[src/rtl/fifo_pkg.sv]
// Shared FIFO definitions: read-mode selectors and count-width derivation.
package fifo_pkg;

   localparam bit StdMode  = 1'b0;
   localparam bit FwftMode = 1'b1;

   // One extra bit so the count can represent Depth itself.
   function automatic int count_width(input int depth);
      return $clog2(depth) + 1;
   endfunction

endpackage

[src/rtl/shift_reg_fifo_store.sv]
// Depth x Width shift storage: a write shifts din into entry 0, the read mux picks any entry.
module shift_reg_fifo_store #(
   parameter int Width     = 9,
   parameter int Depth     = 16,
   parameter int AddrWidth = $clog2(Depth)
) (
   input  logic                 clk_i,
   input  logic                 shift_en_i,
   input  logic [Width-1:0]     din_i,
   input  logic [AddrWidth-1:0] rd_idx_i,
   output logic [Width-1:0]     dout_o
);

   // No reset on the storage so it can map onto shift-register primitives.
   logic [Depth-1:0][Width-1:0] mem_q;

   always_ff @(posedge clk_i) begin
      if (shift_en_i) mem_q <= {mem_q[Depth-2:0], din_i};
   end

   assign dout_o = mem_q[rd_idx_i];

endmodule

[src/rtl/shift_reg_fifo.sv]
// Parametrised shift-register FIFO with standard or first-word-fall-through read,
// handshake pulses, programmable thresholds and an exact data count.
module shift_reg_fifo
   import fifo_pkg::*;
#(
   parameter int Width          = 9,
   parameter int Depth          = 16,
   parameter bit Fwft           = StdMode,
   parameter int ProgFullValue  = 14,
   parameter int ProgEmptyValue = 5
) (
   input  logic                                clk_i,
   input  logic                                srst_n_i,
   input  logic [Width-1:0]                    din_i,
   input  logic                                wr_en_i,
   input  logic                                rd_en_i,
   output logic [Width-1:0]                    dout_o,
   output logic                                valid_o,
   output logic                                wr_ack_o,
   output logic                                overflow_o,
   output logic                                underflow_o,
   output logic                                full_o,
   output logic                                empty_o,
   output logic                                prog_full_o,
   output logic                                prog_empty_o,
   output logic [count_width(Depth)-1:0]       data_count_o
);

   localparam int CountWidth = count_width(Depth);
   localparam int AddrWidth  = $clog2(Depth);

   logic [CountWidth-1:0] count_q, count_d;
   logic                  full_q, empty_q, prog_full_q, prog_empty_q;
   logic                  wr_ack_q, overflow_q, underflow_q;
   logic                  wr_ok, rd_ok;
   logic [AddrWidth-1:0]  head_idx;
   logic [Width-1:0]      head_data;

   assign wr_ok   = wr_en_i & ~full_q;
   assign rd_ok   = rd_en_i & ~empty_q;
   assign count_d = count_q + CountWidth'(wr_ok) - CountWidth'(rd_ok);

   // Oldest word sits at entry count-1; a same-cycle read+write keeps that index.
   assign head_idx = count_q[AddrWidth-1:0] - AddrWidth'(1);

   shift_reg_fifo_store #(
      .Width     (Width),
      .Depth     (Depth),
      .AddrWidth (AddrWidth)
   ) u_store (
      .clk_i      (clk_i),
      .shift_en_i (wr_ok),
      .din_i      (din_i),
      .rd_idx_i   (head_idx),
      .dout_o     (head_data)
   );

   always_ff @(posedge clk_i) begin
      if (!srst_n_i) begin
         count_q      <= '0;
         full_q       <= 1'b0;
         empty_q      <= 1'b1;
         prog_full_q  <= 1'b0;
         prog_empty_q <= 1'b1;
         wr_ack_q     <= 1'b0;
         overflow_q   <= 1'b0;
         underflow_q  <= 1'b0;
      end else begin
         count_q      <= count_d;
         full_q       <= (count_d == CountWidth'(Depth));
         empty_q      <= (count_d == '0);
         prog_full_q  <= (count_d >= CountWidth'(ProgFullValue));
         prog_empty_q <= (count_d <= CountWidth'(ProgEmptyValue));
         wr_ack_q     <= wr_ok;
         overflow_q   <= wr_en_i & full_q;
         underflow_q  <= rd_en_i & empty_q;
      end
   end

   generate
      if (Fwft) begin : g_fwft
         assign dout_o  = head_data;
         assign valid_o = ~empty_q;
      end else begin : g_std
         logic [Width-1:0] dout_q;
         logic             valid_q;

         always_ff @(posedge clk_i) begin
            if (!srst_n_i) begin
               dout_q  <= '0;
               valid_q <= 1'b0;
            end else begin
               valid_q <= rd_ok;
               if (rd_ok) dout_q <= head_data;
            end
         end

         assign dout_o  = dout_q;
         assign valid_o = valid_q;
      end
   endgenerate

   assign wr_ack_o     = wr_ack_q;
   assign overflow_o   = overflow_q;
   assign underflow_o  = underflow_q;
   assign full_o       = full_q;
   assign empty_o      = empty_q;
   assign prog_full_o  = prog_full_q;
   assign prog_empty_o = prog_empty_q;
   assign data_count_o = count_q;

endmodule

[config.mk]
export PLATFORM = ihp-sg13g2
export DESIGN_NAME = shift_reg_fifo
export DESIGN_NICKNAME = d
export VERILOG_FILES = /design/src/rtl/fifo_pkg.sv /design/src/rtl/shift_reg_fifo_store.sv /design/src/rtl/shift_reg_fifo.sv
export SDC_FILE = /design/constraint.sdc
export NUM_CORES = 1
export LEC_CHECK = 0
export ABC_AREA = 1
export CAP_MARGIN = 20
export CORE_MARGIN = 22
export CORE_UTILIZATION = 60
export DETAILED_ROUTE_END_ITERATION = 12
export DONT_BUFFER_PORTS = 1
export HOLD_SLACK_MARGIN = 0.03
export PLACE_DENSITY = 0.89
export SLEW_MARGIN = 40
export SYNTH_ARGS = -nofsm -noshare
export SYNTH_HDL_FRONTEND = slang
export SYNTH_SLANG_ARGS = --single-unit
[constraint.sdc]
create_clock -name clk_i -period 1.6 [get_ports clk_i]
set_clock_uncertainty 0.1 [all_clocks]
set_input_delay 0.08 -clock clk_i [delete_from_list [all_inputs] [get_ports clk_i]]
set_output_delay 0.08 -clock clk_i [all_outputs]
set_load 0.01 [all_outputs]
==> reports/results.ini, run 1 <==
[floorplan]
die_area_um2=39000
die_h_um=197
io_pins=35
initial_utilization_pct=61.0
core_area_um2=23200
die_w_um=197
rows=40
nWellTaps=0

[hold_path]
hold_end=u_store.mem_q[8]
min-delay-start=din_i[8]
hold_class=primary input to flip-flop
min_path_cells=3

[logic_synthesis]
synth_seq_cells=166
yosysSeqAreaShare_pct=57.6
synth_top_flop_cell=dfrbpq_1
synth_most_common_cell=dfrbpq_1
synth_area_leader_cell=dfrbpq_1
yosys-top-cells-area=dfrbpq_1 (58%), o21ai_1 (10%), nand2_1 (8.2%)
yosysUniqueCellTypes=28
avgSynthCellArea_um2=17.4
yosys_warnings=1
ys_top_cells_by_count=dfrbpq_1 (166), nand2_1 (159), o21ai_1 (156)
synth_top_cell_area_share_pct=57.6
syn_inst=810
netlist_area_um2=14100

[timing]
fanout_violations=1
tightest_slew_ns=0.259
timing.setup.tns_ns=0
setup_viol=0
period_share_pct=94.8
finalHoldViolCount=0
rsz0062_at_grt=no
fmax_mhz=660
slew_viol_final=0
layout_min_cycle_time_ns=1.52
maxSlewHeadroom_pct=89.7
setup_slack_ns=0.0838

[cells_and_area]
fin_cells=1078
nNetsFinal=1087
drive_above_1_share_pct=8.91
area.growth.synth_to_final_pct=21.9
n_antenna_cell=0
stdcell_area_um2=17200

[clocking]
h-tree-depth=5
numCtsBuffers=49
cts_setup_buffers=0
cts_root_buf=buf_8
cts_tree=built
cts.sinks=166
clk_pin_slew_ns=0.03
clockBufferDepth=3
clock_latency_ns=0.37

[critical_path]
crit_arrival_ns=1.65
critPathCaptureType=flip-flop
r2r_cells=9
crit_fanout=6
rr_endpoint=full_o
crit_path_cell_trace=inv_1 -> nand2_2 -> nand2_2 -> nand2_1 -> xnor2_1 -> nor2b_1 -> nand3_1 -> nor2_2 -> nor2b_1
worstReg2RegStart=full_o
crit_slowest_cell=dfrbpq_1
rrSetupSlack_ns=0.08
required_ns=1.74
cp-startpoint=full_o
start_kind=flip-flop
crit_type=flip-flop to flip-flop
cp_slowest_stage_delay_ns=0.21

[grt]
antenna_found_initial=0
grt_first_pass_wirelength_mm=44.3
grt_pass1_vias=6524
overflow=0
grt_max_degree=17
grt_usage_pct=9.89

[routing]
first_pass_iters=5
dr.first_iter.drc_count=480
final_antenna_net_count=0
avgRoutedWirePerCell_um=26.6
route.detailed.drc=0
vias_per_cell=6.13
drt-total-wl_mm=28.7
vias=6611

[power_and_ir_drop]
power_density_nw_per_um2=899
power.ir.vdd_worst_mv=12.0
p_leak_nw=509
power_mw=15.5

[placement]
io_buffers=0
dp_slack_ns=0.0498
place_hpwl_mm=19.7
place_area_um2=15500
placed_cells_incl_taps=1009
gp_congestion=0.502

[status]
violations=max-fanout violations
status=complete, but fails checks

[run]
maxCapViolations=0

-- critical path: cells and delay by family, from the launching register on --
family,cells,cell delay [ns]
simple gates,7,0.89
buf+inv,1,0.07
xor+xnor,1,0.14
flops,1,0.21
-- power by group --
part / total (mW) / internal [mW] / switching [mW]
combinational: 3.27 / 1.21 / 2.07
clock: 4.32 / 2.97 / 1.35
sequential: 7.87 / 7.25 / 0.624
-- through the flow --
stage	hold slack, ns	utilization (%)
floorplan	0.0769	-
global placement	0.0609	66.8
detailed placement	0.0562	66.8
CTS	0.0801	74.3
global route	0.0804	74.3
finish	0.0941	74.3
-- per-layer routing --
metal / vias up / wire [um] / global-route usage (%)
Metal5: - / 13 / 0
Metal3: 323 / 12000 / 14.9
Metal2: 3056 / 14700 / 25.2
Metal4: 2 / 1940 / 0.653
Metal1: 3230 / - / -
-- layout by cell type, fill, tap and decap left out, types with 3 or more instances in the layout --
cell type / instances
dfrbpq_1: 166
tiehi: 166
nand2_1: 158
o21ai_1: 156
buf_1: 73
inv_1: 69
mux2_1: 50
nand3_1: 40
buf_8: 34
a22oi_1: 29
nor2_1: 17
a21oi_1: 17
buf_16: 16
a21oi_2: 13
buf_2: 13
dlygate4sd3_1: 12
nand2_2: 10
nand2b_1: 10
nor2_2: 4
and2_1: 4
inv_2: 3
xor2_1: 3
xnor2_1: 3
nor2b_1: 3
nand4_1: 3
-- cell type report --
class / count / area (um2)
tie cells: 166 / 1200
flip-flops and latches: 166 / 8130
clock inverters: 6 / 32.7
repair buffers: 100 / 882
multi-input cells: 523 / 5070
inverters: 68 / 386
fillers: 891 / 5940
clock buffers: 49 / 1500
-- cell families after synthesis --
| logic type | Yosys count | synth area share (%) |
|---|---|---|
| simple gates | 252 | 14.2 |
| compound gates | 215 | 14.7 |
| flops | 166 | 57.6 |
| buf+inv | 120 | 6.44 |
| mux | 50 | 6.43 |
| xor+xnor | 6 | 0.617 |
| other cells | 1 | 0.0514 |
-- state kept, by name (all words and copies together), names as in the netlist --
signal         cells
underflow_o        1
valid_o            1
dout_o             9
overflow_o         1
prog_full_o        1
wr_ack_o           1
prog_empty_o       1
u_store.mem_q    144
full_o             1
data_count_o       5
empty_o            1
-- repair_timing --
action / CTS / global route
gates resized for setup: 0 / 3
hold endpoints to repair: 34 / 0
setup endpoints to repair: 0 / 6
hold buffers: 12 / 0
-- worst max path at each step --
| stage | endpoint | slack (ns) | depth (start not counted) |
|---|---|---|---|
| 2_1_floorplan | dout_o[0] | 0.24 | 11 |
| 3_3_place_gp | full_o | 0.12 | 10 |
| 3_5_place_dp | dout_o[5] | 0.05 | 8 |
| 4_1_cts | dout_o[5] | 0.03 | 8 |
| 5_1_grt | full_o | 0.002 | 9 |
| 6_report | full_o | 0.08 | 9 |
No activity file was read; power rests on OpenSTA's default activity.
==> run 2: changes to the inputs <==
REMOVE_ABC_BUFFERS = 1   (was default)
==> run 2 against run 1 <==
The flow still finishes with violations (max-fanout violations). Die area unchanged. Clock power about the same. Critical path depth stayed put. Largest cell class unchanged. Highest routed layer unchanged.
==> reports/results.ini, run 2 (synthesis results as in run 1) <==
[status]
status=complete, but fails checks
violations=max-fanout violations

[routing]
route.detailed.drc=0
wl_metal2_mm=14.1
wl_metal4_mm=2.21
final_antenna_net_count=0
drt-total-wl_mm=27.0
vias_per_cell=5.96
dr_wl_metal3_mm=10.6
first_pass_iters=4
avgRoutedWirePerCell_um=25.1
dr.first_iter.drc_count=474
vias=6412

[floorplan]
initial_utilization_pct=61.0
die_w_um=197
die_h_um=197
io_pins=35
die_area_um2=39000
nWellTaps=0
core_area_um2=23200
rows=40

[hold_path]
min-delay-start=din_i[6]
hold_class=primary input to flip-flop
hold_end=u_store.mem_q[6]
min_path_cells=3

[clocking]
cts_tree=built
clockBufferDepth=3
cts_setup_buffers=0
numCtsBuffers=49
cts.sinks=166
clk_pin_slew_ns=0.03
h-tree-depth=5
clock_latency_ns=0.37
cts_root_buf=buf_8

[cells_and_area]
area.growth.synth_to_final_pct=22.0
nNetsFinal=1085
layout_common_cells=dfrbpq_1 (166), tiehi (166), nand2_1 (158)
regMostFlops=u_store.mem_q
n_antenna_cell=0
stdcell_area_um2=17200
n_fill_cell=950
fin_cells=1076
largest_reg_flops=144
post-route-util_pct=74.4
drive_above_1_share_pct=8.92

[placement]
io_buffers=0
place_area_um2=15500
place_hpwl_mm=18.5
dp_slack_ns=0.181
gp_congestion=0.496
placed_cells_incl_taps=1007

[power_and_ir_drop]
power_density_nw_per_um2=895
power.ir.vdd_worst_mv=37.7
combPwrFrac_pct=21.2
power_mw=15.4
p_int_mw=11.5
power_frac_seq_pct=50.7
pwr-share-clk_pct=28.0
p_sw_mw=3.95
p_leak_nw=494
swShare_pct=25.7

[grt]
grt_max_degree=17
grt_usage_pct=9.37
grt_pass1_vias=6259
grt_first_pass_wirelength_mm=42.1
antenna_found_initial=0
overflow=0

[critical_path]
worstReg2RegStart=data_count_o[0]
required_ns=1.75
critPathCaptureType=flip-flop
cp_slowest_stage_delay_ns=0.24
crit_path_cell_trace=buf_1 -> buf_1 -> nand2_2 -> xnor2_1 -> nor2b_1 -> nand3_1 -> nor2_2 -> nand2_1 -> nand2_1
crit_slowest_cell=dfrbpq_1
start_kind=flip-flop
rrSetupSlack_ns=0.13
crit_fanout=7
rr_endpoint=empty_o
crit_type=flip-flop to flip-flop
r2r_cells=9
crit_arrival_ns=1.62

[timing]
slew_viol_final=0
tightest_slew_ns=0.271
setup_slack_ns=0.129
finalHoldViolCount=0
setup_viol=0
maxSlewHeadroom_pct=89.2
period_share_pct=92.0
rsz0062_at_grt=no
holdWs_ns=0.0955
layout_min_cycle_time_ns=1.47
fmax_mhz=680
fanout_violations=1
timing.setup.tns_ns=0

[run]
maxCapViolations=0

-- run 2: cell type report --
class / count / area (um2) / area share, %
Clock inverter: 6 / 32.7 / 0.190
Inverter: 68 / 386 / 2.24
Clock buffer: 49 / 1500 / 8.74
Timing Repair Buffer: 98 / 887 / 5.15
Tie cell: 166 / 1200 / 7.00
Multi-Input combinational cell: 523 / 5070 / 29.5
Sequential cell: 166 / 8130 / 47.2
-- run 2: power by group through the flow --
stage / registers (mW) / logic (mW) / clock network (mW)
2_1_floorplan: 7.69 / 2.22 / 0
3_3_place_gp: 7.82 / 2.99 / 0
3_5_place_dp: 7.86 / 3.09 / 0
4_1_cts: 7.83 / 3.21 / 4.34
5_1_grt: 7.92 / 3.60 / 4.52
6_report: 7.82 / 3.27 / 4.32
-- run 2: layer usage --
| layer | track usage, % | part of all wire, % | vias up |
|---|---|---|---|
| Metal1 | - | - | 3226 |
| Metal2 | 24.9 | 52 | 2866 |
| Metal3 | 13.3 | 39 | 314 |
| Metal4 | 0.710 | 8.2 | 6 |
| Metal5 | 0 | 0.17 | - |
-- run 2: worst max path at each step --
stage                               start                end  slack, ns
after floorplan                    full_o             full_o      -2.16
after global placement             full_o  u_store.mem_q[17]       0.20
after detailed placement           full_o  u_store.mem_q[17]       0.18
after CTS                          full_o        prog_full_o       0.12
after global routing               full_o        prog_full_o       0.05
final                     data_count_o[0]            empty_o       0.13
-- run 2: worst max-delay path, delay by kind of cell (launching register included) --
| family | cells | cell delay (ns) |
|---|---|---|
| buf+inv | 2 | 0.39 |
| xor+xnor | 1 | 0.15 |
| simple gates | 6 | 0.47 |
| flops | 1 | 0.24 |
-- run 2: timing repair --
| action | in CTS | in global routing |
|---|---|---|
| endpoints found under the setup margin | 0 | 7 |
| gates resized for setup | 0 | 3 |
| hold buffers | 12 | 0 |
| hold endpoints to repair | 31 | 0 |
==> run 3: changes to the inputs <==
ABC_CLOCK_PERIOD_IN_PS = 1600   (was default)
CELL_PAD_IN_SITES_DETAIL_PLACEMENT = 0   (was default)
CELL_PAD_IN_SITES_GLOBAL_PLACEMENT = 1   (was default)
CORE_UTILIZATION = 51   (was 60)
GPL_TIMING_DRIVEN = 0   (was default)
PLACE_DENSITY = 0.91   (was 0.89)
==> run 3 against run 2 <==
Sequential share of layout area decreased by 1.6 points. Total power increased by 6.2%. Die area increased by 14%. Combinational power increased by 29%. Clock power about the same. Clock-buffer cell count unchanged. First-iteration DRC count decreased by 3.0%. The run ends with max-fanout violations, negative setup slack unresolved.
==> reports/results.ini, run 3 (synthesis results as in run 1) <==
[critical_path]
rrSetupSlack_ns=-0.03
crit_fanout=8
worstReg2RegStart=data_count_o[0]
cp-startpoint=data_count_o[0]
crit_type=flip-flop to flip-flop
r2r_cells=13
crit_arrival_ns=1.78
critPathCaptureType=flip-flop
required_ns=1.75
rr_endpoint=dout_o[4]
start_kind=flip-flop
crit_end=dout_o[4]

[power_and_ir_drop]
p_int_mw=12.1
power.ir.vdd_worst_mv=8.08
power_frac_seq_pct=47.7
power_mw=16.4
swShare_pct=25.8
p_sw_mw=4.22
combPwrFrac_pct=25.7
pwr-share-clk_pct=26.6
p_leak_nw=696
power_density_nw_per_um2=918

[routing]
drt-total-wl_mm=28.0
dr.first_iter.drc_count=460
vias_per_cell=5.73
avgRoutedWirePerCell_um=25.5
vias=6291
final_antenna_net_count=0
first_pass_iters=5
route.detailed.drc=0

[floorplan]
core_area_um2=27000
die_w_um=210
initial_utilization_pct=52.3
die_area_um2=44300
io_pins=35
rows=43
nWellTaps=0
die_h_um=210

[cells_and_area]
stdcell_area_um2=17800
area.growth.synth_to_final_pct=26.3
drive_above_1_share_pct=11.9
nNetsFinal=1107
n_antenna_cell=0
fin_cells=1098
n_fill_cell=1294
post-route-util_pct=66.1
largest_reg_flops=144
final_common_cell=tiehi
layout_common_cells=tiehi (166), dfrbpq_1 (163), nand2_1 (156), o21ai_1 (156), buf_1 (73)
regMostFlops=u_store.mem_q

[timing]
layout_min_cycle_time_ns=1.63
setup_viol=3
maxSlewHeadroom_pct=88.2
slew_viol_final=0
fmax_mhz=613
holdWs_ns=0.0858
rsz0062_at_grt=yes
setup_slack_ns=-0.0308
finalHoldViolCount=0
period_share_pct=102
fanout_violations=1
tightest_slew_ns=0.297

[status]
status=complete, but fails checks
violations=max-fanout violations, negative setup slack

[grt]
grt_usage_pct=8.48
antenna_found_initial=0
grt_first_pass_wirelength_mm=42.9
overflow=0
grt_pass1_vias=6242
grt_max_degree=17

[placement]
place_area_um2=15400
gp_congestion=0.479
place_hpwl_mm=19.3
placed_cells_incl_taps=1007
io_buffers=0

[hold_path]
hold_class=primary input to flip-flop

[clocking]
h-tree-depth=5
numCtsBuffers=49
clock_latency_ns=0.37
clockBufferDepth=3
cts.sinks=166
clk_pin_slew_ns=0.03
cts_root_buf=buf_8
cts_tree=built

[run]
maxCapViolations=0

run 3: layout make-up:
| class | instances | area, um2 | share of cell area, % |
|---|---|---|---|
| Multi-Input combinational cell | 523 | 5130 | 28.7 |
| Tie cell | 166 | 1200 | 6.76 |
| Inverter | 68 | 417 | 2.34 |
| Timing Repair Buffer | 120 | 1410 | 7.92 |
| Sequential cell | 166 | 8140 | 45.6 |
| Clock inverter | 6 | 32.7 | 0.183 |
| Clock buffer | 49 | 1500 | 8.43 |
run 3: repair_timing:
item / 4_1_cts / 5_1_grt
endpoints found under the hold margin: 37 / 0
hold buffers: 12 / 0
pin swaps: 5 / 17
setup endpoints to repair: 17 / 18
setup buffers: 24 / 9
resized for setup: 59 / 26
run 3: metrics by stage:
step	setup slack [ns]	setup TNS (ns)
after floorplan	-2.16	-227.87
after global placement	-3.48	-424.13
after detailed placement	-1.96	-17.93
after CTS	-0.0231	-0.0231
after global routing	-0.127	-0.935
final	-0.0308	-0.0428
run 3: how the worst min path moves through the flow:
| stage | startpoint | end | slack [ns] | cells after the start |
|---|---|---|---|---|
| floorplan | srst_n_i | empty_o | 0.05 | 1 |
| global placement | srst_n_i | empty_o | 0.07 | 1 |
| CTS | din_i[8] | u_store.mem_q[8] | 0.06 | 3 |
| finish | din_i[8] | u_store.mem_q[8] | 0.09 | 3 |
| global route | din_i[8] | u_store.mem_q[8] | 0.06 | 3 |
| detailed placement | srst_n_i | empty_o | 0.07 | 1 |
run 3: critical path: stages, from the launching register on:
cell and delay [ns]:
dfrbpq_2 0.22, buf_8 0.11, nor2_2 0.10, buf_1 0.11, buf_2 0.09, buf_8 0.08, nand2_2 0.07, xor2_1 0.11
buf_4 0.15, inv_8 0.04, buf_16 0.08, and2_1 0.08, a21oi_2 0.08, a21oi_1 0.09
run 3: routing by layer:
layer / GRT usage (%) / vias to the layer above / wire length [um]
Metal3: 12.9 / 183 / 11800
Metal2: 22.0 / 2843 / 15000
Metal1: - / 3261 / -
Metal5: 0 / - / 29
Metal4: 0.0599 / 4 / 1140
run 3: power by group through the flow:
stage                     Clock, mW  Combinational, mW  Sequential [mW]
after floorplan                   0               2.22             7.69
after global placement            0               2.93             7.92
after detailed placement          0               3.18             7.84
after CTS                      4.38               3.80             7.82
after global routing           4.58               4.59             7.91
final                          4.35               4.21             7.81
